Note: the PDK is modified. The flow below ran on IHP SG13G2 with a modified .lib file, in which the cells' delays, pin capacitances and power were randomly rescaled. The results are therefore not those of the original IHP SG13G2. The other PDK files (.lef, .gds, wire RC) are unchanged.

## config.mk

```make
export PLATFORM = ihp-sg13g2
export DESIGN_NAME = mem_req_queue_flat
export DESIGN_NICKNAME = d
export VERILOG_FILES = /design/src/rtl/mem_req_queue_pkg.sv /design/src/rtl/mem_req_queue_if.sv /design/src/rtl/mem_req_fifo.sv /design/src/rtl/mem_req_queue.sv /design/src/flat_wrapper.sv
export SDC_FILE = /design/constraint.sdc
export NUM_CORES = 1
export LEC_CHECK = 0
export BUFFER_PORTS_ARGS = -buffer_cell sg13g2_buf_4
export CORE_MARGIN = 35
export CORE_UTILIZATION = 60
export DETAILED_ROUTE_END_ITERATION = 10
export LIB_FILES = /design/modified/sg13g2_stdcell_typ_1p20V_25C.lib
export PLACE_DENSITY_LB_ADDON = 0.15
export SLEW_MARGIN = 0
export SYNTH_ARGS = -nofsm -noshare
export SYNTH_HDL_FRONTEND = slang
export SYNTH_SLANG_ARGS = --single-unit
```

## constraint.sdc

```tcl
create_clock -name clock -period 2.3 [get_ports clock]
set_clock_uncertainty 0.2 [all_clocks]
set_input_delay 0.115 -clock clock [delete_from_list [all_inputs] [get_ports clock]]
set_output_delay 0.115 -clock clock [all_outputs]
set_load 0.01 [all_outputs]
```

## src/rtl/mem_req_queue_pkg.sv

```systemverilog
// Shared memory-controller types: request entry layout, address split and a saturating counter helper.
// Used by mem_req_queue, mem_req_fifo and mem_req_queue_if.
package mem_ctrlr_pkg;

    localparam int BANK_W = 2;
    localparam int ROW_W  = 12;
    localparam int COL_W  = 8;
    localparam int ADDR_W = 22;
    localparam int DATA_W = 16;

    typedef struct packed {
        logic              write;
        logic [BANK_W-1:0] bank;
        logic [ROW_W-1:0]  row;
        logic [COL_W-1:0]  col;
        logic [DATA_W-1:0] data;
    } mem_req_t;

    typedef struct packed {
        logic [BANK_W-1:0] bank;
        logic [ROW_W-1:0]  row;
        logic [COL_W-1:0]  col;
    } addr_fields_t;

    // Word address layout is {bank, row, col}, bank in the top bits.
    function automatic addr_fields_t split_addr(input logic [ADDR_W-1:0] addr);
        addr_fields_t f;
        f.bank = addr[ADDR_W-1 -: BANK_W];
        f.row  = addr[COL_W +: ROW_W];
        f.col  = addr[COL_W-1:0];
        return f;
    endfunction

    function automatic logic [15:0] sat_inc16(input logic [15:0] v, input logic en);
        return (en && (v != 16'hFFFF)) ? v + 16'd1 : v;
    endfunction

endpackage

```

## src/rtl/mem_req_queue_if.sv

```systemverilog
// Host request / SDRAM command bundle for mem_req_queue.
// Optional statistics outputs exist only when MEM_REQ_QUEUE_STATS_EN is defined.
interface mem_req_queue_if #(parameter int DEPTH = 8);
    import mem_ctrlr_pkg::*;

    logic                    we;
    logic                    re;
    logic [ADDR_W-1:0]       addr;
    logic [DATA_W-1:0]       data_in;
    logic                    ready;
    logic                    proto_err;
    logic                    cmd_valid;
    logic                    cmd_ready;
    logic                    cmd_write;
    logic [BANK_W-1:0]       cmd_bank;
    logic [ROW_W-1:0]        cmd_row;
    logic [COL_W-1:0]        cmd_col;
    logic [DATA_W-1:0]       cmd_data;
    logic                    cmd_row_hit;
    logic                    close_all;
    logic [$clog2(DEPTH):0]  count;
`ifdef MEM_REQ_QUEUE_STATS_EN
    logic [15:0]             stat_reads;
    logic [15:0]             stat_writes;
    logic [15:0]             stat_hits;
    logic [15:0]             stat_full;

    modport slave (
        input  we, re, addr, data_in, cmd_ready, close_all,
        output ready, proto_err, cmd_valid, cmd_write, cmd_bank, cmd_row, cmd_col,
               cmd_data, cmd_row_hit, count,
               stat_reads, stat_writes, stat_hits, stat_full
    );
    modport master (
        output we, re, addr, data_in, cmd_ready, close_all,
        input  ready, proto_err, cmd_valid, cmd_write, cmd_bank, cmd_row, cmd_col,
               cmd_data, cmd_row_hit, count,
               stat_reads, stat_writes, stat_hits, stat_full
    );
`else
    modport slave (
        input  we, re, addr, data_in, cmd_ready, close_all,
        output ready, proto_err, cmd_valid, cmd_write, cmd_bank, cmd_row, cmd_col,
               cmd_data, cmd_row_hit, count
    );
    modport master (
        output we, re, addr, data_in, cmd_ready, close_all,
        input  ready, proto_err, cmd_valid, cmd_write, cmd_bank, cmd_row, cmd_col,
               cmd_data, cmd_row_hit, count
    );
`endif

endinterface

```

## src/rtl/mem_req_fifo.sv

```systemverilog
// Show-ahead FIFO of mem_req_t with explicit occupancy count.
// Caller guarantees no push when full and no pop when empty.
module mem_req_fifo
    import mem_ctrlr_pkg::*;
#(
    parameter int DEPTH = 8,
    localparam int PTR_W = $clog2(DEPTH),
    localparam int CNT_W = PTR_W + 1
) (
    input  logic             clk_i,
    input  logic             rst_n_i,
    input  logic             push_i,
    input  mem_req_t         din_i,
    input  logic             pop_i,
    output mem_req_t         dout_o,
    output logic [CNT_W-1:0] count_o
);

    mem_req_t         mem_q [DEPTH];
    logic [PTR_W-1:0] wr_ptr_q, wr_ptr_d;
    logic [PTR_W-1:0] rd_ptr_q, rd_ptr_d;
    logic [CNT_W-1:0] count_q, count_d;

    always_comb begin
        wr_ptr_d = push_i ? wr_ptr_q + 1'b1 : wr_ptr_q;
        rd_ptr_d = pop_i  ? rd_ptr_q + 1'b1 : rd_ptr_q;
        count_d  = count_q + CNT_W'(push_i) - CNT_W'(pop_i);
    end

    always_ff @(posedge clk_i) begin
        if (!rst_n_i) begin
            wr_ptr_q <= '0;
            rd_ptr_q <= '0;
            count_q  <= '0;
        end else begin
            wr_ptr_q <= wr_ptr_d;
            rd_ptr_q <= rd_ptr_d;
            count_q  <= count_d;
        end
    end

    // Storage deliberately has no reset; only the pointers define what is valid.
    always_ff @(posedge clk_i) begin
        if (push_i) begin
            mem_q[wr_ptr_q] <= din_i;
        end
    end

    assign dout_o  = mem_q[rd_ptr_q];
    assign count_o = count_q;

endmodule

```

## src/rtl/mem_req_queue.sv

```systemverilog
// Host request queue in front of the SDRAM command core: FIFO, address split, open-row hint, protocol error flag.
// Define MEM_REQ_QUEUE_STATS_EN to add saturating read/write/hit/full statistics counters.
module mem_req_queue
    import mem_ctrlr_pkg::*;
#(
    parameter int DEPTH = 8
) (
    input  logic              clock,
    input  logic              reset_n,
    mem_req_queue_if.slave    bus
);

    localparam int CNT_W = $clog2(DEPTH) + 1;
    localparam int NBANK = 1 << BANK_W;

    addr_fields_t     fields;
    mem_req_t         enq_entry;
    mem_req_t         head;
    logic [CNT_W-1:0] count;
    logic             ready;
    logic             cmd_valid;
    logic             push;
    logic             pop;
    logic             row_hit;
    logic             proto_err_q;
    logic [NBANK-1:0] row_vld_q;
    logic [ROW_W-1:0] row_tag_q [NBANK];

    always_comb begin
        fields    = split_addr(bus.addr);
        enq_entry = '{write: bus.we, bank: fields.bank, row: fields.row,
                      col: fields.col, data: bus.data_in};
    end

    assign ready     = (count != CNT_W'(DEPTH));
    assign cmd_valid = (count != '0);
    assign push      = (bus.we ^ bus.re) && ready;
    assign pop       = cmd_valid && bus.cmd_ready;

    mem_req_fifo #(.DEPTH(DEPTH)) u_fifo (
        .clk_i   (clock),
        .rst_n_i (reset_n),
        .push_i  (push),
        .din_i   (enq_entry),
        .pop_i   (pop),
        .dout_o  (head),
        .count_o (count)
    );

    always_ff @(posedge clock) begin
        if (!reset_n) begin
            proto_err_q <= 1'b0;
        end else if (bus.we && bus.re) begin
            proto_err_q <= 1'b1;
        end
    end

    // close_all outranks a same-cycle dequeue so the bank just touched stays closed.
    always_ff @(posedge clock) begin
        if (!reset_n) begin
            row_vld_q <= '0;
        end else if (bus.close_all) begin
            row_vld_q <= '0;
        end else if (pop) begin
            row_vld_q[head.bank] <= 1'b1;
        end
    end

    always_ff @(posedge clock) begin
        if (pop) begin
            row_tag_q[head.bank] <= head.row;
        end
    end

    assign row_hit = cmd_valid && row_vld_q[head.bank] && (row_tag_q[head.bank] == head.row);

    assign bus.ready       = ready;
    assign bus.proto_err   = proto_err_q;
    assign bus.cmd_valid   = cmd_valid;
    assign bus.cmd_write   = head.write;
    assign bus.cmd_bank    = head.bank;
    assign bus.cmd_row     = head.row;
    assign bus.cmd_col     = head.col;
    assign bus.cmd_data    = head.data;
    assign bus.cmd_row_hit = row_hit;
    assign bus.count       = count;

`ifdef MEM_REQ_QUEUE_STATS_EN
    logic [15:0] stat_reads_q;
    logic [15:0] stat_writes_q;
    logic [15:0] stat_hits_q;
    logic [15:0] stat_full_q;

    always_ff @(posedge clock) begin
        if (!reset_n) begin
            stat_reads_q  <= '0;
            stat_writes_q <= '0;
            stat_hits_q   <= '0;
            stat_full_q   <= '0;
        end else begin
            stat_reads_q  <= sat_inc16(stat_reads_q,  pop && !head.write);
            stat_writes_q <= sat_inc16(stat_writes_q, pop && head.write);
            stat_hits_q   <= sat_inc16(stat_hits_q,   pop && row_hit);
            stat_full_q   <= sat_inc16(stat_full_q,   (bus.we || bus.re) && !ready);
        end
    end

    assign bus.stat_reads  = stat_reads_q;
    assign bus.stat_writes = stat_writes_q;
    assign bus.stat_hits   = stat_hits_q;
    assign bus.stat_full   = stat_full_q;
`endif

endmodule

```

## src/flat_wrapper.sv

```systemverilog
// flat-port wrapper written by rule: the top's interface ports become plain ports
module mem_req_queue_flat import mem_ctrlr_pkg::*;
#(
    parameter int DEPTH = 8
)
  (clock, reset_n, bus_we, bus_re, bus_addr, bus_data_in, bus_cmd_ready, bus_close_all, bus_ready, bus_proto_err, bus_cmd_valid, bus_cmd_write, bus_cmd_bank, bus_cmd_row, bus_cmd_col, bus_cmd_data, bus_cmd_row_hit, bus_count);
  mem_req_queue_if #(.DEPTH(DEPTH)) bus_i ();
  input  logic clock;
  input  logic reset_n;
  input wire logic [$bits(bus_i.we)-1:0] bus_we;
  input wire logic [$bits(bus_i.re)-1:0] bus_re;
  input wire logic [$bits(bus_i.addr)-1:0] bus_addr;
  input wire logic [$bits(bus_i.data_in)-1:0] bus_data_in;
  input wire logic [$bits(bus_i.cmd_ready)-1:0] bus_cmd_ready;
  input wire logic [$bits(bus_i.close_all)-1:0] bus_close_all;
  output wire logic [$bits(bus_i.ready)-1:0] bus_ready;
  output wire logic [$bits(bus_i.proto_err)-1:0] bus_proto_err;
  output wire logic [$bits(bus_i.cmd_valid)-1:0] bus_cmd_valid;
  output wire logic [$bits(bus_i.cmd_write)-1:0] bus_cmd_write;
  output wire logic [$bits(bus_i.cmd_bank)-1:0] bus_cmd_bank;
  output wire logic [$bits(bus_i.cmd_row)-1:0] bus_cmd_row;
  output wire logic [$bits(bus_i.cmd_col)-1:0] bus_cmd_col;
  output wire logic [$bits(bus_i.cmd_data)-1:0] bus_cmd_data;
  output wire logic [$bits(bus_i.cmd_row_hit)-1:0] bus_cmd_row_hit;
  output wire logic [$bits(bus_i.count)-1:0] bus_count;
  assign bus_i.we = bus_we;
  assign bus_i.re = bus_re;
  assign bus_i.addr = bus_addr;
  assign bus_i.data_in = bus_data_in;
  assign bus_i.cmd_ready = bus_cmd_ready;
  assign bus_i.close_all = bus_close_all;
  assign bus_ready = bus_i.ready;
  assign bus_proto_err = bus_i.proto_err;
  assign bus_cmd_valid = bus_i.cmd_valid;
  assign bus_cmd_write = bus_i.cmd_write;
  assign bus_cmd_bank = bus_i.cmd_bank;
  assign bus_cmd_row = bus_i.cmd_row;
  assign bus_cmd_col = bus_i.cmd_col;
  assign bus_cmd_data = bus_i.cmd_data;
  assign bus_cmd_row_hit = bus_i.cmd_row_hit;
  assign bus_count = bus_i.count;
  mem_req_queue #(.DEPTH(DEPTH)) u_core (.clock(clock), .reset_n(reset_n), .bus(bus_i));
endmodule
```

## ihp-sg13g2_excerpts/config.mk

```make
# Some lines of ihp-sg13g2/config.mk
# A value set with ?= is a default, which the design's own settings replace.
export DONT_USE_CELLS += \
sg13g2_lgcp_1 \
sg13g2_sighold \
sg13g2_slgcp_1 \
sg13g2_dfrbp_2
export IO_PLACER_V ?= Metal2
export IO_PLACER_H ?= Metal3
export CORE_MARGIN ?= 17.5
export PLACE_DENSITY ?= 0.65
export MIN_ROUTING_LAYER    ?= Metal2
export MAX_ROUTING_LAYER    ?= Metal5
```

## ihp-sg13g2_excerpts/tech.lef

```lef
# Some lines of ihp-sg13g2/lef/sg13g2_tech.lef
LAYER Metal2
  TYPE ROUTING ;
  DIRECTION VERTICAL ;
  PITCH 0.48 ;
  WIDTH 0.20 ;
END Metal2
LAYER Metal3
  TYPE ROUTING ;
  DIRECTION HORIZONTAL ;
  PITCH 0.42 ;
  WIDTH 0.20 ;
END Metal3
LAYER Metal4
  TYPE ROUTING ;
  DIRECTION VERTICAL ;
  PITCH 0.48 ;
  WIDTH 0.20 ;
END Metal4
LAYER Metal5
  TYPE ROUTING ;
  DIRECTION HORIZONTAL ;
  PITCH 0.42 ;
  WIDTH 0.20 ;
END Metal5
# Some lines of ihp-sg13g2/lef/sg13g2_stdcell.lef
SITE CoreSite
  CLASS CORE ;
  SIZE 0.48 BY 3.78 ;
END CoreSite
```

## ihp-sg13g2_excerpts/setRC.tcl

```tcl
# Some lines of ihp-sg13g2/setRC.tcl
# Resistance in kohm and capacitance in pF, per um of wire. Final timing uses extracted values instead.
set_layer_rc -layer Metal2 -resistance 2.53519E-03 -capacitance 1.69121E-04
set_layer_rc -layer Metal3 -resistance 1.54329E-03 -capacitance 1.82832E-04
set_layer_rc -layer Metal4 -resistance 6.31424E-04 -capacitance 1.66454E-04
set_layer_rc -layer Metal5 -resistance 6.84051E-04 -capacitance 8.57431E-05
set_wire_rc -signal -resistance 2.07259E-03 -capacitance 1.73072E-04
set_wire_rc -clock -resistance 2.48603E-03 -capacitance 1.44812E-04
```

## ihp-sg13g2_excerpts/modified/cells.lib

```liberty
/* Modified .lib (not the original IHP SG13G2 values) */
/* An excerpt, not the whole library; the values are the modified ones that the flow read. Cells:
   for some kinds of gate, the type with the most instances after synthesis of the first run. It
   also covers part of the worst setup path after synthesis of the first run. Delay tables are given
   for some arcs of that path, cut to the rows and columns near its slews and loads. Of an arc's
   conditions, only those that set its delay on the path are kept. The other tables are samples, cut
   to their first index points. Everything else is left out. */
/* /design/modified/sg13g2_stdcell_typ_1p20V_25C.lib (modified) */
library (sg13g2_stdcell_typ_1p20V_25C) {
  delay_model : table_lookup;
  capacitive_load_unit (1,pf);
  leakage_power_unit : "1pW";
  time_unit : "1ns";
  voltage_unit : "1V";
  input_threshold_pct_fall : 50;
  input_threshold_pct_rise : 50;
  nom_voltage : 1.2;
  output_threshold_pct_fall : 50;
  output_threshold_pct_rise : 50;
  slew_lower_threshold_pct_fall : 20;
  slew_lower_threshold_pct_rise : 20;
  slew_upper_threshold_pct_fall : 80;
  slew_upper_threshold_pct_rise : 80;
  power_lut_template (POWER_7x7ds1) {
    variable_1 : input_transition_time;
    variable_2 : total_output_net_capacitance;
  }
  lu_table_template (TIMING_DELAY_7x7ds1) {
    variable_1 : input_net_transition;
    variable_2 : total_output_net_capacitance;
  }
  power_lut_template (passive_POWER_7x1ds1) {
    variable_1 : input_transition_time;
  }
  cell (sg13g2_a21oi_1) {
    area : 9.072;
    cell_leakage_power : 87.0025;
    pin (Y) {
      direction : "output";
      function : "!((A1*A2)+B1)";
      max_capacitance : 0.3;
    }
    pin (A1) {
      direction : "input";
      capacitance : 0.00274267;
    }
    pin (A2) {
      direction : "input";
      capacitance : 0.00277504;
    }
    pin (B1) {
      direction : "input";
      capacitance : 0.00261924;
    }
  }
  cell (sg13g2_a221oi_1) {
    area : 14.5152;
    pin (Y) {
      direction : "output";
      function : "!((A1*A2)+(B1*B2)+C1)";
      max_capacitance : 0.3;
      timing () {
        related_pin : "B2";
        timing_sense : negative_unate;
        timing_type : combinational;
        when : "(A1 * !A2 * B1 * !C1)";
        cell_rise (TIMING_DELAY_7x7ds1) {
          index_1 ("0.0186, 0.0966, 0.174");
          index_2 ("0.001, 0.0234");
          values ( \
            "0.0944557, 0.270072", \
            "0.119915, 0.297079", \
            "0.13859, 0.32062" \
          );
        }
      }
    }
    pin (A1) {
      direction : "input";
      capacitance : 0.00269956;
    }
    pin (A2) {
      direction : "input";
      capacitance : 0.00273225;
    }
    pin (B1) {
      direction : "input";
      capacitance : 0.00266132;
    }
    pin (B2) {
      direction : "input";
      capacitance : 0.00274874;
    }
    pin (C1) {
      direction : "input";
      capacitance : 0.00259887;
    }
  }
  cell (sg13g2_and2_1) {
    area : 9.072;
    cell_leakage_power : 108.712;
    pin (X) {
      direction : "output";
      function : "(A*B)";
      max_capacitance : 0.3;
      timing () {
        related_pin : "A";
        timing_sense : positive_unate;
        timing_type : combinational;
        cell_rise (TIMING_DELAY_7x7ds1) {
          index_1 ("0.0186, 0.0966, 0.174");
          index_2 ("0.001, 0.0234");
          values ( \
            "0.0563529, 0.11482", \
            "0.0837141, 0.143008", \
            "0.101669, 0.161666" \
          );
        }
      }
    }
    pin (A) {
      direction : "input";
      capacitance : 0.00261884;
    }
    pin (B) {
      direction : "input";
      capacitance : 0.0026122;
    }
  }
  cell (sg13g2_buf_1) {
    area : 7.2576;
    cell_leakage_power : 112.523;
    pin (X) {
      direction : "output";
      function : "A";
      max_capacitance : 0.3;
      internal_power () {
        related_pin : "A";
        rise_power (POWER_7x7ds1) {
          index_1 ("0.0186, 0.0966");
          index_2 ("0.001, 0.0234");
          values ( \
            "0.00822876, 0.00881916", \
            "0.00783799, 0.00832192" \
          );
        }
      }
    }
    pin (A) {
      direction : "input";
      capacitance : 0.00233129;
    }
  }
  cell (sg13g2_buf_8) {
    area : 23.5872;
    pin (X) {
      direction : "output";
      function : "A";
      max_capacitance : 2.4;
      timing () {
        related_pin : "A";
        timing_sense : positive_unate;
        timing_type : combinational;
        cell_rise (TIMING_DELAY_7x7ds1) {
          index_1 ("0.0186, 0.0966");
          index_2 ("0.001, 0.1872, 0.312");
          values ( \
            "0.0871578, 0.200789, 0.269222", \
            "0.146138, 0.261604, 0.329804" \
          );
        }
      }
    }
    pin (A) {
      direction : "input";
      capacitance : 0.00882275;
    }
  }
  cell (sg13g2_dfrbpq_1) {
    area : 48.9888;
    cell_leakage_power : 260.363;
    pin (Q) {
      direction : "output";
      function : "IQ";
      max_capacitance : 0.3;
      timing () {
        related_pin : "CLK";
        timing_sense : non_unate;
        timing_type : rising_edge;
        cell_rise (TIMING_DELAY_7x7ds1) {
          index_1 ("0.0186, 0.0966");
          index_2 ("0.001, 0.0234");
          values ( \
            "0.214147, 0.303532", \
            "0.26562, 0.355792" \
          );
        }
      }
    }
    pin (CLK) {
      direction : "input";
      capacitance : 0.0026312;
      internal_power () {
        rise_power (passive_POWER_7x1ds1) {
          index_1 ("0.0186, 0.0966, 0.174");
          values ( \
            "0.0122619, 0.0118332, 0.0118625" \
          );
        }
      }
    }
    pin (D) {
      direction : "input";
      capacitance : 0.00134864;
    }
    pin (RESET_B) {
      direction : "input";
      capacitance : 0.00483233;
    }
    ff (IQ,IQN) {
      clear : "RESET_B'";
      clocked_on : "CLK";
      next_state : "D";
    }
  }
  cell (sg13g2_inv_1) {
    area : 5.4432;
    cell_leakage_power : 39.692;
    pin (Y) {
      direction : "output";
      function : "!(A)";
      max_capacitance : 0.3;
      timing () {
        related_pin : "A";
        timing_sense : negative_unate;
        timing_type : combinational;
        cell_rise (TIMING_DELAY_7x7ds1) {
          index_1 ("0.0186, 0.0966");
          index_2 ("0.001, 0.0234");
          values ( \
            "0.0324922, 0.134137", \
            "0.0629368, 0.201259" \
          );
        }
      }
    }
    pin (A) {
      direction : "input";
      capacitance : 0.0025807;
    }
  }
  cell (sg13g2_mux2_1) {
    area : 18.144;
    cell_leakage_power : 150.267;
    pin (X) {
      direction : "output";
      function : "(!S*A0)+(S*A1)";
      max_capacitance : 0.3;
      internal_power () {
        related_pin : "S";
        rise_power (POWER_7x7ds1) {
          index_1 ("0.0186, 0.0966");
          index_2 ("0.001, 0.0234");
          values ( \
            "0.00980291, 0.010214", \
            "0.00970426, 0.0100945" \
          );
        }
      }
    }
    pin (A0) {
      direction : "input";
      capacitance : 0.0025303;
    }
    pin (A1) {
      direction : "input";
      capacitance : 0.002625;
    }
    pin (S) {
      direction : "input";
      capacitance : 0.00459578;
    }
  }
  cell (sg13g2_mux4_1) {
    area : 38.1024;
    pin (X) {
      direction : "output";
      function : "(A0*(!S0*!S1))+(A1*(S0*!S1))+(A2*(!S0*S1))+(A3*(S0*S1))";
      max_capacitance : 0.3;
      timing () {
        related_pin : "S0";
        timing_sense : negative_unate;
        timing_type : combinational;
        when : "(A2 * !A3 * S1)";
        cell_fall (TIMING_DELAY_7x7ds1) {
          index_1 ("0.0186, 0.0966");
          index_2 ("0.001, 0.0234");
          values ( \
            "0.16561, 0.234412", \
            "0.199264, 0.267946" \
          );
        }
      }
    }
    pin (A0) {
      direction : "input";
      capacitance : 0.00253198;
    }
    pin (A1) {
      direction : "input";
      capacitance : 0.00251136;
    }
    pin (A2) {
      direction : "input";
      capacitance : 0.00253076;
    }
    pin (A3) {
      direction : "input";
      capacitance : 0.00258696;
    }
    pin (S0) {
      direction : "input";
      capacitance : 0.00750639;
    }
    pin (S1) {
      direction : "input";
      capacitance : 0.00456643;
    }
  }
  cell (sg13g2_nand2_1) {
    area : 7.2576;
    cell_leakage_power : 56.8719;
    pin (Y) {
      direction : "output";
      function : "!(A*B)";
      max_capacitance : 0.3;
    }
    pin (A) {
      direction : "input";
      capacitance : 0.00239532;
    }
    pin (B) {
      direction : "input";
      capacitance : 0.00247184;
    }
  }
  cell (sg13g2_nand3_1) {
    area : 9.072;
    pin (Y) {
      direction : "output";
      function : "!(A*B*C)";
      max_capacitance : 0.3;
      timing () {
        related_pin : "B";
        timing_sense : negative_unate;
        timing_type : combinational;
        cell_fall (TIMING_DELAY_7x7ds1) {
          index_1 ("0.0186, 0.0966");
          index_2 ("0.001, 0.0234");
          values ( \
            "0.0853037, 0.301829", \
            "0.126881, 0.356904" \
          );
        }
      }
    }
    pin (A) {
      direction : "input";
      capacitance : 0.00239021;
    }
    pin (B) {
      direction : "input";
      capacitance : 0.00249788;
    }
    pin (C) {
      direction : "input";
      capacitance : 0.00247271;
    }
  }
  cell (sg13g2_nor2_1) {
    area : 7.2576;
    cell_leakage_power : 49.7541;
    pin (Y) {
      direction : "output";
      function : "!(A+B)";
      max_capacitance : 0.3;
    }
    pin (A) {
      direction : "input";
      capacitance : 0.00246295;
    }
    pin (B) {
      direction : "input";
      capacitance : 0.00236444;
    }
  }
  cell (sg13g2_nor3_1) {
    area : 9.072;
    pin (Y) {
      direction : "output";
      function : "!(A+B+C)";
      max_capacitance : 0.3;
      timing () {
        related_pin : "B";
        timing_sense : negative_unate;
        timing_type : combinational;
        cell_rise (TIMING_DELAY_7x7ds1) {
          index_1 ("0.0186, 0.0966");
          index_2 ("0.001, 0.0234, 0.039");
          values ( \
            "0.0870211, 0.329601, 0.496453", \
            "0.117709, 0.364651, 0.531952" \
          );
        }
      }
    }
    pin (A) {
      direction : "input";
      capacitance : 0.00243889;
    }
    pin (B) {
      direction : "input";
      capacitance : 0.00244803;
    }
    pin (C) {
      direction : "input";
      capacitance : 0.002348;
    }
  }
  cell (sg13g2_o21ai_1) {
    area : 9.072;
    cell_leakage_power : 127.906;
    pin (Y) {
      direction : "output";
      function : "!((A1+A2)*B1)";
      max_capacitance : 0.3;
      timing () {
        related_pin : "A1";
        timing_sense : negative_unate;
        timing_type : combinational;
        cell_rise (TIMING_DELAY_7x7ds1) {
          index_1 ("0.0186, 0.0966");
          index_2 ("0.001, 0.0234");
          values ( \
            "0.0848887, 0.284006", \
            "0.121092, 0.325161" \
          );
        }
      }
    }
    pin (A1) {
      direction : "input";
      capacitance : 0.00387728;
    }
    pin (A2) {
      direction : "input";
      capacitance : 0.00384169;
    }
    pin (B1) {
      direction : "input";
      capacitance : 0.00369107;
    }
  }
  cell (sg13g2_or2_1) {
    area : 9.072;
    cell_leakage_power : 113.746;
    pin (X) {
      direction : "output";
      function : "(A+B)";
      max_capacitance : 0.3;
      timing () {
        related_pin : "A";
        timing_sense : positive_unate;
        timing_type : combinational;
        cell_rise (TIMING_DELAY_7x7ds1) {
          index_1 ("0.0186, 0.0966, 0.174");
          index_2 ("0.001, 0.0234, 0.039");
          values ( \
            "0.0845501, 0.183511, 0.248661", \
            "0.140296, 0.240042, 0.305271", \
            "0.176245, 0.277296, 0.342464" \
          );
        }
      }
    }
    pin (A) {
      direction : "input";
      capacitance : 0.00202437;
    }
    pin (B) {
      direction : "input";
      capacitance : 0.00188364;
    }
  }
  cell (sg13g2_tiehi) {
    area : 7.2576;
    cell_leakage_power : 27.2911;
    pin (L_HI) {
      direction : "output";
      function : "1";
    }
  }
  cell (sg13g2_xnor2_1) {
    area : 14.5152;
    cell_leakage_power : 99.3312;
    pin (Y) {
      direction : "output";
      function : "!(A^B)";
      max_capacitance : 0.3;
      timing () {
        related_pin : "A";
        timing_sense : non_unate;
        timing_type : combinational;
        cell_fall (TIMING_DELAY_7x7ds1) {
          index_1 ("0.0186, 0.0966");
          index_2 ("0.001, 0.0234");
          values ( \
            "0.0615246, 0.182505", \
            "0.0979888, 0.229277" \
          );
        }
      }
    }
    pin (A) {
      direction : "input";
      capacitance : 0.00624019;
    }
    pin (B) {
      direction : "input";
      capacitance : 0.00564802;
    }
  }
}
```

Results with the modified .lib:
Yosys cells after proc, flatten, opt, wreduce, memory -nomap -nowiden

Memories as Yosys holds them, arrays and structs flattened. A register that Yosys moved wholly into a read port is not among the register bits.
Index checks and enable logic that the tools add are counted.

Output and inout port bits: 47
Word-level logic and storage cells: 36
RAM bits: 360
Register bits: 15
Input bits: 44
Memories kept: 2

Reduce and logical (&&, ||, !) cells: 8
Equal/unequal tests: 2
Muxes and demuxes: 10
Magnitude comparators: 2
Add/sub/neg operators: 4
Bitwise logic cells: 3

Memory list:

| memory              | words | width | read ports | clocked after memory_dff | write ports | RTL line            | source |
|---|---|---|---|---|---|---|---|
| u_core.u_fifo.mem_q | 8     | 39    | 1          | 1                        | 1           | mem_req_fifo.sv:19  | `mem_req_t mem_q [DEPTH];` |
| u_core.row_tag_q    | 4     | 12    | 1          | 0                        | 1           | mem_req_queue.sv:27 | `logic [ROW_W-1:0] row_tag_q [NBANK];` |

Operators by type and width:

| kind                                                                  | number |
|---|---|
| 12-bit == test                                                        | 1 |
| 3-bit by 1-bit adder with 3-bit output, second input constant         | 2 |
| 1-bit logical AND                                                     | 6 |
| 1-bit two-way mux                                                     | 6 |
| 3-bit two-way mux                                                     | 2 |
| 4-bit by 1-bit adder with 4-bit output                                | 1 |
| 4-bit inequality test, second input constant                          | 1 |
| 4-bit OR                                                              | 1 |
| 4-bit nonzero test                                                    | 1 |
| 4-bit by 1-bit subtractor with 4-bit output                           | 1 |
| 2-bit by 3-bit < comparator with 1-bit output, second input constant  | 1 |
| 1-bit binary-select mux with 2-bit select                             | 1 |
| 1-bit demux with 2-bit select                                         | 1 |
| 2-bit by 1-bit >= comparator with 1-bit output, second input constant | 1 |
| 2-bit OR reduction                                                    | 1 |
| 1-bit NOT                                                             | 1 |
| 1-bit bitwise XOR                                                     | 1 |

Logic depth before layout (Yosys ltp)

Gate-level depths: netlist of the first run.

Depth in word-level cells: 5
Gate-level depth with buffers: 10
Mapped depth without buffers: 7

By module

Synthesis of the first run repeated with hierarchy kept, for this count alone.

Cell total of the unflattened synthesis: 1,104
Area total of the unflattened synthesis: 31,937.0 um2

Modules (own cells, without submodules):

| module        | area an instance (um2) | seq. area each (um2) | cells each | times used |
|---|---|---|---|---|
| mem_req_fifo  | 27,020.0               | 15,921.4             | 912        | 1 |
| mem_req_queue | 4,917.0                | 2,596.4              | 192        | 1 |

Least setup slack after synthesis of the first run

OpenSTA, ideal clock, no wires.

Path kind: flip-flop to output port
Start: register (tool-made name)
End: output port bus_cmd_row_hit
Stages on the path, launching flop included: 11
Arrival: 1.656 ns
Setup slack: 0.329 ns
Path buffers: 4
Data required time: 1.985 ns
Path through: dfrbpq_1 > buf_16 > buf_16 > buf_16 > mux4_1 > a21oi_2 > buf_8 > xnor2_1 > nor3_1 > nand3_1 > a221oi_1

RTL lines:

| what          | RTL line           | source |
|---|---|---|
| end, declared | flat_wrapper.sv:24 | `output wire logic [$bits(bus_i.cmd_row_hit)-1:0] bus_cmd_row_hit;` |

Cells and area after synthesis of the first run, for the excerpt's cell types

Cells by type:

| cell             | number | area (um2) |
|---|---|---|
| dfrbpq_1         | 378    | 18,517.8 |
| mux2_1           | 360    | 6,531.8 |
| mux4_1           | 82     | 3,124.4 |
| buf_1            | 51     | 370.1 |
| nand2_1          | 38     | 275.8 |
| o21ai_1          | 37     | 335.7 |
| nor2_1           | 37     | 268.5 |
| a21oi_1          | 25     | 226.8 |
| buf_8            | 22     | 518.9 |
| inv_1            | 19     | 103.4 |
| xnor2_1          | 14     | 203.2 |
| nand3_1          | 9      | 81.6 |
| nor3_1           | 6      | 54.4 |
| and2_1           | 4      | 36.3 |
| a221oi_1         | 3      | 43.5 |
| or2_1            | 1      | 9.1 |
| tiehi            | 1      | 7.3 |
| other types (16) | 104    | 1,736.3 |
| total            | 1,191  | 32,445.0 |

Slew, load and delay along the worst setup path after synthesis of the first run

OpenSTA, ideal clock, no wires.

Path kind: flip-flop to output port
Clock arrival at the launching flip-flop: 0.0000 ns

Arcs:

| cell     | timing arc | edges      | input slew (ns) | load (pF) | arc delay (ns) |
|---|---|---|---|---|---|
| dfrbpq_1 | CLK->Q     | rise->rise | 0.0000          | 0.0179    | 0.2690 |
| buf_16   | A->X       | rise->rise | 0.1121          | 0.0536    | 0.1703 |
| buf_16   | A->X       | rise->rise | 0.0489          | 0.0934    | 0.1389 |
| buf_16   | A->X       | rise->rise | 0.0594          | 0.0852    | 0.1443 |
| mux4_1   | S0->X      | rise->fall | 0.0570          | 0.0054    | 0.1958 |
| a21oi_2  | A2->Y      | fall->rise | 0.0391          | 0.0090    | 0.0721 |
| buf_8    | A->X       | rise->rise | 0.0576          | 0.0298    | 0.1344 |
| xnor2_1  | A->Y       | rise->fall | 0.0468          | 0.0025    | 0.0828 |
| nor3_1   | B->Y       | fall->rise | 0.0484          | 0.0026    | 0.1160 |
| nand3_1  | B->Y       | rise->fall | 0.0935          | 0.0027    | 0.1425 |
| a221oi_1 | B2->Y      | fall->rise | 0.0942          | 0.0100    | 0.1903 |

Arrival: 1.6564 ns
Data required time: 1.9850 ns
Setup slack: 0.3286 ns

Results with the modified .lib:
==> run summary, run 1 <==
outcome - finished with violations
failing checks - setup timing
Final Power - 25.10 mW
Vias - 10,500
Top Ports - 91
Core ar. - 0.05269 mm2
max layer used - Metal4
max cap viols - 0
number of routed nets with antenna violations - 0
synth warn - 1
TritonCTS Sinks - 378
startpoint types - flip-flop
final hold slack - 0.1278 ns
die outline area - 0.09153 mm2
htree depth - 3
wire length of the first global-routing pass - 84.91 mm
final wirelength - 56.46 mm
Nets - 1,876
initial core utilization - 61.58%
final period utilization - 130.8%
fin util - 78.14%
WL Metal3 - 24.75 mm
hpwl dp - 40.57 mm
Slew Viols, Final - 0
Global Route Usage Sum - 7.708%
P&R area growth vs syn - 26.89%
router iterations before antenna repair - 4
initial drt markers - 465
Hold WC Path Type - in -> reg
top-area cell type share of the netlist area - 57.07%
relative slew slack - 85.13%
Crit Path Class - reg -> out
buffers added on ports - 90
final-report hold violation count - 0
root buf cell - buf_8
detailed-routed wire length on Metal4 - 838 um
Vias/cell - 5.736
post-route cell area - 0.04117 mm2
num rows - 60
Clock Latency Late Sink - 0.56 ns
Seq/Total Area, Yosys - 57.07%
Synth Cell Area - 0.03245 mm2
largest net degree at the start of global routing - 9
Metal2 wire length - 30.87 mm
Worst setup EP type - output pin
vias in the first global route - 11,530
CTS tree - built
Yosys cell types - 33
drc violations - 0
R2R Setup Slk - -0.06 ns
Critical Path AT - 2.69 ns
RSZ-0062 raised after global routing - yes
Worst-path clk slew - 0.04 ns
Die Ht - 302.5 um
Final WS setup - -0.7076 ns
Mapped Cells - 1,191
total grt overflow - 0
RD Place Congestion - 0.4945
area post-placement - 0.03630 mm2
fraction of layout instances using a drive strength above 1 - 19.33%
DR WL/cell - 30.83 um
post-layout minimum cycle time - 3.008 ns
n_taps - 0
fmax - 0.3325 GHz
CTS Buffer Depth - 3
#FFs+latches synth - 378
Syn Area/Cell - 27.24 um2
worst slew pin tran - 0.3729 ns
data required time of the worst path - 1.99 ns
largest cells by area after synthesis - dfrbpq_1 57%, mux2_1 20%, mux4_1 9.6%, buf_16 1.8%, buf_8 1.6%
critical-path maximum fanout - 8
max-fanout violation count - 0
Setup-failing EPs final - 34
Lkg Pwr - 672.2 nW
number of diodes - 0
worst vdd ir - 33,220 uV
cell area power density - 609.6 mW/mm2
area leader, netlist - dfrbpq_1
die width - 302.5 um
total CTS buffers - 57
initial antenna violation count - 0
pre-CTS setup slack - -0.3010 ns
worst paths after layout:
kind	start	end	cells after the start
min	bus_we	u_core.u_fifo.count_o[0]	6
max reg2reg	flip-flop	u_core.row_tag_q[1][5]	9
max	flip-flop	bus_cmd_row_hit	10
min reg2reg	u_core.u_fifo.mem_q[6][18]	u_core.u_fifo.mem_q[6][18]	1
worst max-delay path: stages, from the launching register on:
cell      delay (ns)
dfrbpq_2        0.37
buf_16          0.22
buf_16          0.14
buf_1           0.14
mux4_1          0.22
a21oi_2         0.10
xnor2_1         0.13
nor2_1          0.12
nand4_1         0.25
a221oi_1        0.19
buf_4           0.25
synth_stat cells, drive strengths merged:
library cell and number:
a21o 1, a21oi 33, a221oi 3, a22oi 2, and2 4, and3 1
buf 129, dfrbpq 378, inv 19, mux2 367, mux4 82, nand2 41
nand2b 1, nand3 9, nand3b 2, nand4 2, nor2 38, nor2b 13
nor3 6, o21ai 37, or2 1, tiehi 1, xnor2 14, xor2 7
logic make-up (layout without fill, tap and decap cells):
family | Yosys count | count (layout) | synth area share [%]
AOI/OAI and AO/OA | 76 | 76 | 2.332
xor gates and xnor gates | 21 | 21 | 0.9395
buffers and inverters | 148 | 411 | 6.481
DFF | 378 | 378 | 57.07
muxes | 449 | 449 | 30.19
other | 1 | 378 | 0.02237
and+or+nand+nor | 118 | 118 | 2.958
cell type report:
| class | instances | area (um2) |
|---|---|---|
| Clock buffer | 58 | 2435 |
| Fill cell | 1798 | 11520 |
| Tie cell | 378 | 2743 |
| Timing Repair Buffer | 334 | 5347 |
| Inverter | 19 | 137.9 |
| Multi-Input combinational cell | 664 | 11980 |
| Sequential cell | 378 | 18520 |
registers in the layout, summed over array words and instances, names as in the netlist, named ones only:
| signal | count |
|---|---|
| u_core.u_fifo.wr_ptr_q | 3 |
| u_core.row_vld_q | 4 |
| u_core.u_fifo.count_o | 4 |
| u_core.bus.proto_err | 1 |
| u_core.u_fifo.rd_ptr_q | 3 |
| u_core.row_tag_q | 48 |
| u_core.u_fifo.mem_q | 312 |
per-stage QoR:
step           cells  TNS (ns)
2_1_floorplan   1568         0
3_3_place_gp    1687    -19.22
3_5_place_dp    1687    -17.14
4_1_cts         1808    -7.053
5_1_grt         1831    -11.18
6_report        1831    -4.307
power breakdown:
part / switching (mW) / total, mW / internal [mW]
registers: 0.644 / 13.3 / 12.6
logic: 1.69 / 5.14 / 3.45
clock network: 1.83 / 6.66 / 4.83
total: 4.16 / 25.1 / 20.9
metal layers:
metal / vias to the layer above / global-route usage (%)
Metal1: 5563 / -
Metal2: 4829 / 19.00
Metal3: 111 / 12.42
Metal4: 0 / 0.03631
Metal5: - / 0
cells in the final DEF (no fill, tap or decap), drive strengths merged:
master | Yosys | layout
a21o | 1 | 1
a21oi | 33 | 33
a221oi | 3 | 3
a22oi | 2 | 2
and2 | 4 | 4
and3 | 1 | 1
buf | 129 | 348
dfrbpq | 378 | 378
dlygate4sd3 | 0 | 44
inv | 19 | 19
mux2 | 367 | 367
mux4 | 82 | 82
nand2 | 41 | 41
nand2b | 1 | 1
nand3 | 9 | 9
nand3b | 2 | 2
nand4 | 2 | 2
nor2 | 38 | 38
nor2b | 13 | 13
nor3 | 6 | 6
o21ai | 37 | 37
or2 | 1 | 1
tiehi | 1 | 378
xnor2 | 14 | 14
xor2 | 7 | 7
what timing repair did:
item | 4_1_cts | 5_1_grt
hold buffers | 44 | 0
setup buffers | 20 | 27
pin swaps | 7 | 14
endpoints found under the hold margin | 330 | 0
gates resized for setup | 102 | 111
setup endpoints to repair | 151 | 99
Note: power is estimated with default switching activity, not from simulation.
==> run 2, diff against run 1 <==
- SYNTH_HIERARCHICAL: default -> 1
Results with the modified .lib:
==> run summary, run 2 <==
outcome - finished with violations
RD Place Congestion - 0.4943
failing checks - setup timing
relative slew slack - 85.10%
initial antenna violation count - 0
most frequent cells in the layout - 394 x mux2_1, 378 x tiehi, 375 x dfrbpq_1
Vias - 9,801
number of diodes - 0
largest cells by area after synthesis - dfrbpq_1 58%, mux2_1 23%, mux4_1 10%, buf_8 1.4%, buf_1 1.1%
Internal Dissipation - 24.46 mW
die width - 300.7 um
Final WS setup - -0.6199 ns
top_reg_cell synth - dfrbpq_1
total CTS buffers - 57
top post-synthesis cells by count - 404 x mux2_1, 378 x dfrbpq_1, 86 x mux4_1
Nets - 1,762
critical path's largest stage delay - 0.29 ns
die outline area - 0.09043 mm2
pre-CTS setup slack - -0.09741 ns
Mapped Cells - 1,104
TritonCTS Sinks - 378
area post-placement - 0.03617 mm2
post-layout minimum cycle time - 2.920 ns
data required time of the worst path - 1.99 ns
max reg flops - 312
Worst-path clk slew - 0.04 ns
P&R area growth vs syn - 26.87%
number of routed nets with antenna violations - 0
total grt overflow - 0
buffers added on ports - 90
Syn Area/Cell - 28.93 um2
router iterations before antenna repair - 4
P_sw - 5.108 mW
hpwl dp - 39.13 mm
worst vdd ir - 11,510 uV
max-fanout violation count - 0
Critical Path AT - 2.60 ns
top-area cell type share of the netlist area - 57.98%
synth warn - 5
#FFs+latches synth - 378
count leader, synth - mux2_1
critical-path maximum fanout - 8
Sw Share - 17.28%
initial core utilization - 61.12%
area leader, netlist - dfrbpq_1
Worst setup EP type - output pin
fraction of layout instances using a drive strength above 1 - 17.01%
Clock Latency Late Sink - 0.56 ns
cell area power density - 729.7 mW/mm2
top flop regs - u_core/u_fifo/mem_q x312, u_core/row_tag_q x48
htree depth - 3
RSZ-0062 raised after global routing - yes
fill count - 1,810
startpoint types - flip-flop
Crit Path Class - reg -> out
CTS Buffer Depth - 3
num rows - 60
Worst path slowest cell - dfrbpq_2
post-route cell area - 0.04052 mm2
initial drt markers - 409
clock group share of total power - 22.4%
Vias/cell - 5.708
CP top delay family - buffers and inverters
wire length of the first global-routing pass - 80.96 mm
CTS tree - built
Core ar. - 0.05225 mm2
Slew Viols, Final - 0
n_taps - 0
Seq/Total Area, Yosys - 57.98%
commonest non-fill, non-tap cell in the layout - mux2_1
Yosys cell types - 30
sequential share of power - 47.3%
fin util - 77.54%
final setup TNS - -0.7168 ns
Top Ports - 91
worst slew pin tran - 0.3736 ns
final period utilization - 127.0%
Comb pwr share - 30.3%
Lkg Pwr - 665.3 nW
final wirelength - 53.61 mm
Bufs and invs on worst path - 3
drc violations - 0
Hold WC Path Type - in -> reg
Most flops, register - u_core/u_fifo/mem_q
worst-path cell chain - buf_8 > mux4_1 > mux2_2 > buf_16 > mux2_1 > xnor2_1 > a21o_1 > nand4_1 > nor4_2 > buf_4
DR WL/cell - 31.22 um
largest net degree at the start of global routing - 9
Global Route Usage Sum - 7.610%
Synth Cell Area - 0.03194 mm2
vias in the first global route - 11,010
Die Ht - 300.7 um
max cap viols - 0
final-report hold violation count - 0
root buf cell - buf_8
fmax - 0.3425 GHz
Setup-failing EPs final - 4
==> run 2: through the flow <==
step	hold slack, ns	power (mW)	std cells
finish	0.1508	29.57	1717
CTS	0.1065	28.96	1702
global route	0.1578	30.52	1717
detailed placement	0.1554	21.74	1600
global placement	0.1471	21.60	1600
floorplan	0.03046	19.66	1480
==> run 2: routing by layer <==
metal   global-route usage, %  wire, um  up-vias  part of all wire (%)
Metal5                      0         5        -                0.0093
Metal4                0.05168       418        2                  0.78
Metal2                  18.93     30330     4446                    57
Metal3                  12.12     22850       73                    43
Metal1                      -         -     5280                     -
==> run 2: logic make-up (layout without fill, tap and decap cells) <==
family	Yosys count	in the layout	synth area share [%]
and+or+nand+nor	69	69	2.147
muxes	493	493	33.40
AOI/OAI and AO/OA	18	18	0.5906
xor gates and xnor gates	22	22	0.9999
buffers and inverters	122	359	4.835
other	2	378	0.04545
DFF	378	378	57.98
==> run 2: worst paths after layout <==
kind / endpoint / slack, ns / cells after the start / start
worst max register to register: u_core/row_tag_q[2][9] / 0.11 / 8 / flip-flop
worst min register to register: u_core/u_fifo/mem_q[0][21] / 0.18 / 1 / u_core/u_fifo/mem_q[0][21]
worst min-delay path: u_core/u_fifo/mem_q[2][30] / 0.15 / 7 / bus_re
worst max-delay path: bus_cmd_row_hit / -0.62 / 10 / flip-flop
==> run 2: area by class of cell <==
cell class / count / area [um2] / share of cell area [%]
inverter: 7 / 38.10 / 0.09404
tie: 378 / 2743 / 6.771
clock buffer: 58 / 2435 / 6.010
multi-input combinational: 602 / 11880 / 29.32
timing repair buffer: 294 / 4899 / 12.09
sequential: 378 / 18520 / 45.72
==> run 2: timing repair <==
item / 4_1_cts / 5_1_grt
setup buffers: 1 / 15
pin swaps: 1 / 6
gates resized for setup: 92 / 45
hold endpoints to repair: 325 / 0
setup endpoints to repair: 37 / 82
hold buffers: 43 / 0
==> run 2: power by group through the flow <==
stage / Sequential (mW) / Combinational [mW] / Clock, mW
final: 14.0 / 8.95 / 6.63
after global routing: 14.1 / 9.48 / 6.89
after CTS: 14.0 / 8.30 / 6.68
after detailed placement: 14.1 / 7.62 / 0
after global placement: 14.1 / 7.52 / 0
after floorplan: 13.8 / 5.85 / 0
==> run 2: worst min-delay path, delay by kind of cell <==
kind            cells  cell delay [ns]
simple gates        2             0.18
xor+xnor            1             0.09
mux                 1             0.10
compound gates      1             0.12
buf+inv             2             0.23
==> run 3, diff against run 2 <==
- SKIP_LAST_GASP: default -> 1
- clock period: 2.3 -> 3.1 ns (I/O delays scaled with it)
Results with the modified .lib:
==> run summary, run 3 (synthesis gave the netlist of run 2 again) <==
max-fanout violation count - 0
commonest non-fill, non-tap cell in the layout - mux2_1
worst slew pin tran - 0.6251 ns
critical path's largest stage delay - 0.39 ns
max cap viols - 0
Top Ports - 91
worst-path cell chain - buf_8 > buf_16 > buf_16 > mux4_1 > mux2_2 > xnor2_1 > nand4_1 > nor4_2 > buf_4
final period utilization - 95.53%
relative slew slack - 75.07%
num rows - 60
CTS tree - built
P_sw - 3.627 mW
CTS Buffer Depth - 3
buffers added on ports - 90
P&R area growth vs syn - 21.51%
Final Instance Count excl. Fillers - 1,670
data required time of the worst path - 2.74 ns
sequential share of power - 50.0%
Critical Path AT - 2.61 ns
most frequent CP cell - buf_16
fraction of layout instances using a drive strength above 1 - 12.51%
Worst path slowest cell - dfrbpq_2
Worst setup EP type - output pin
Worst-path clk slew - 0.04 ns
number of diodes - 0
wire length of the first global-routing pass - 79.36 mm
max reg flops - 312
TritonCTS Sinks - 378
htree depth - 3
drc violations - 0
Slew Viols, Final - 0
Vias - 9,595
clock group share of total power - 23.6%
RD Place Congestion - 0.4976
Sw Share - 17.42%
hpwl dp - 38.54 mm
Global Route Usage Sum - 7.423%
worst vdd ir - 8060 uV
Setup-failing EPs final - 0
cell area power density - 536.7 mW/mm2
vias in the first global route - 10,860
Most flops, register - u_core/u_fifo/mem_q
fmax - 0.3377 GHz
top flop regs - u_core/u_fifo/mem_q x312, u_core/row_tag_q x48
Nets - 1,715
most frequent cells in the layout - 400 x mux2_1, 378 x tiehi, 375 x dfrbpq_1
Vias/cell - 5.746
Hold WC Path Type - reg -> reg
final-report hold violation count - 0
Comb pwr share - 26.5%
Lkg Pwr - 653.5 nW
final wirelength - 51.74 mm
largest net degree at the start of global routing - 9
WL Metal3 - 21.94 mm
die outline area - 0.09043 mm2
Clock Latency Late Sink - 0.55 ns
n_taps - 0
Bufs and invs on worst path - 4
root buf cell - buf_8
Placed Cells incl. Taps - 1,563
detailed-routed wire length on Metal4 - 340 um
Core ar. - 0.05225 mm2
initial drt markers - 353
initial core utilization - 61.12%
Metal2 wire length - 29.46 mm
outcome - complete, no violations
Crit Path Class - reg -> out
CP top delay family - buffers and inverters
post-layout minimum cycle time - 2.961 ns
die width - 300.7 um
router iterations before antenna repair - 4
Die Ht - 300.7 um
RSZ-0062 raised after global routing - yes
initial antenna violation count - 0
startpoint types - flip-flop
critical-path maximum fanout - 8
number of routed nets with antenna violations - 0
DR WL/cell - 30.98 um
fin util - 74.27%
total grt overflow - 0
Internal Dissipation - 17.20 mW
total CTS buffers - 57
## run 3: cell count changes in the layout (fill, tap and decap cells not counted)
cell / previous run / this run
inv_1: 7 / 6
inv_4: 0 / 1
buf_4: 106 / 97
dlygate4sd3_1: 43 / 45
mux2_2: 13 / 7
buf_1: 44 / 73
buf_8: 67 / 20
buf_2: 27 / 19
buf_16: 65 / 51
mux2_1: 394 / 400
## run 3: per-stage QoR
stage / cell area [um2] / power, mW / setup TNS [ns] / setup WS [ns] / hold slack, ns
floorplan: 34670 / 14.45 / 0 / 0.4351 / 0.07046
global placement: 35410 / 15.74 / 0 / 0.2527 / 0.1492
detailed placement: 35410 / 15.86 / 0 / 0.2086 / 0.1564
CTS: 38660 / 20.87 / 0 / 0.0005667 / 0.1863
global route: 38810 / 21.55 / -0.06181 / -0.06181 / 0.1922
finish: 38810 / 20.83 / 0 / 0.1385 / 0.1805
## run 3: power by group through the flow
stage	Sequential, mW	Combinational [mW]	Clock (mW)
2_1_floorplan	10.2	4.21	0
3_3_place_gp	10.5	5.27	0
3_5_place_dp	10.5	5.34	0
4_1_cts	10.4	5.50	4.95
5_1_grt	10.5	5.89	5.13
6_report	10.4	5.51	4.91
## run 3: path summary, 6_finish.rpt
path | startpoint | end | slack [ns] | cells after the start
worst max-delay path | flip-flop | bus_cmd_row_hit | 0.14 | 9
worst min-delay path | u_core/row_tag_q[2][2] | u_core/row_tag_q[2][2] | 0.18 | 1
worst max register to register | u_core/u_fifo/count_o[0] | u_core/u_fifo/mem_q[0][8] | 0.38 | 7
worst min register to register | u_core/row_tag_q[2][2] | u_core/row_tag_q[2][2] | 0.18 | 1
## run 3: cell type report
cell class	instances	area (um2)
tie cells	378	2743
repair buffers	247	3195
clock buffers	58	2435
inverters	7	43.55
fillers	1972	13450
flip-flops and latches	378	18520
multi-input cells	602	11870
## run 3: worst register-to-register path, stage by stage, from the launching register on
cell and delay, ns:
dfrbpq_1 0.35, nor3_1 0.13, a21oi_1 0.34, nand2b_2 0.23
nand2b_1 0.55, buf_2 0.41, buf_8 0.22, mux2_1 0.13
## run 3: metal layers
metal	GRT usage, %	vias up	part of all wire [%]
Metal1	-	5195	-
Metal2	18.58	4345	57
Metal3	11.77	55	42
Metal4	0	0	0.66
Metal5	0	-	0
## run 3: timing repair
action	in CTS	in global routing
hold buffers	45	0
hold endpoints to repair	332	0
gates resized for setup	21	18
setup buffers	0	4
pin swaps	0	5
setup endpoints to repair	20	12
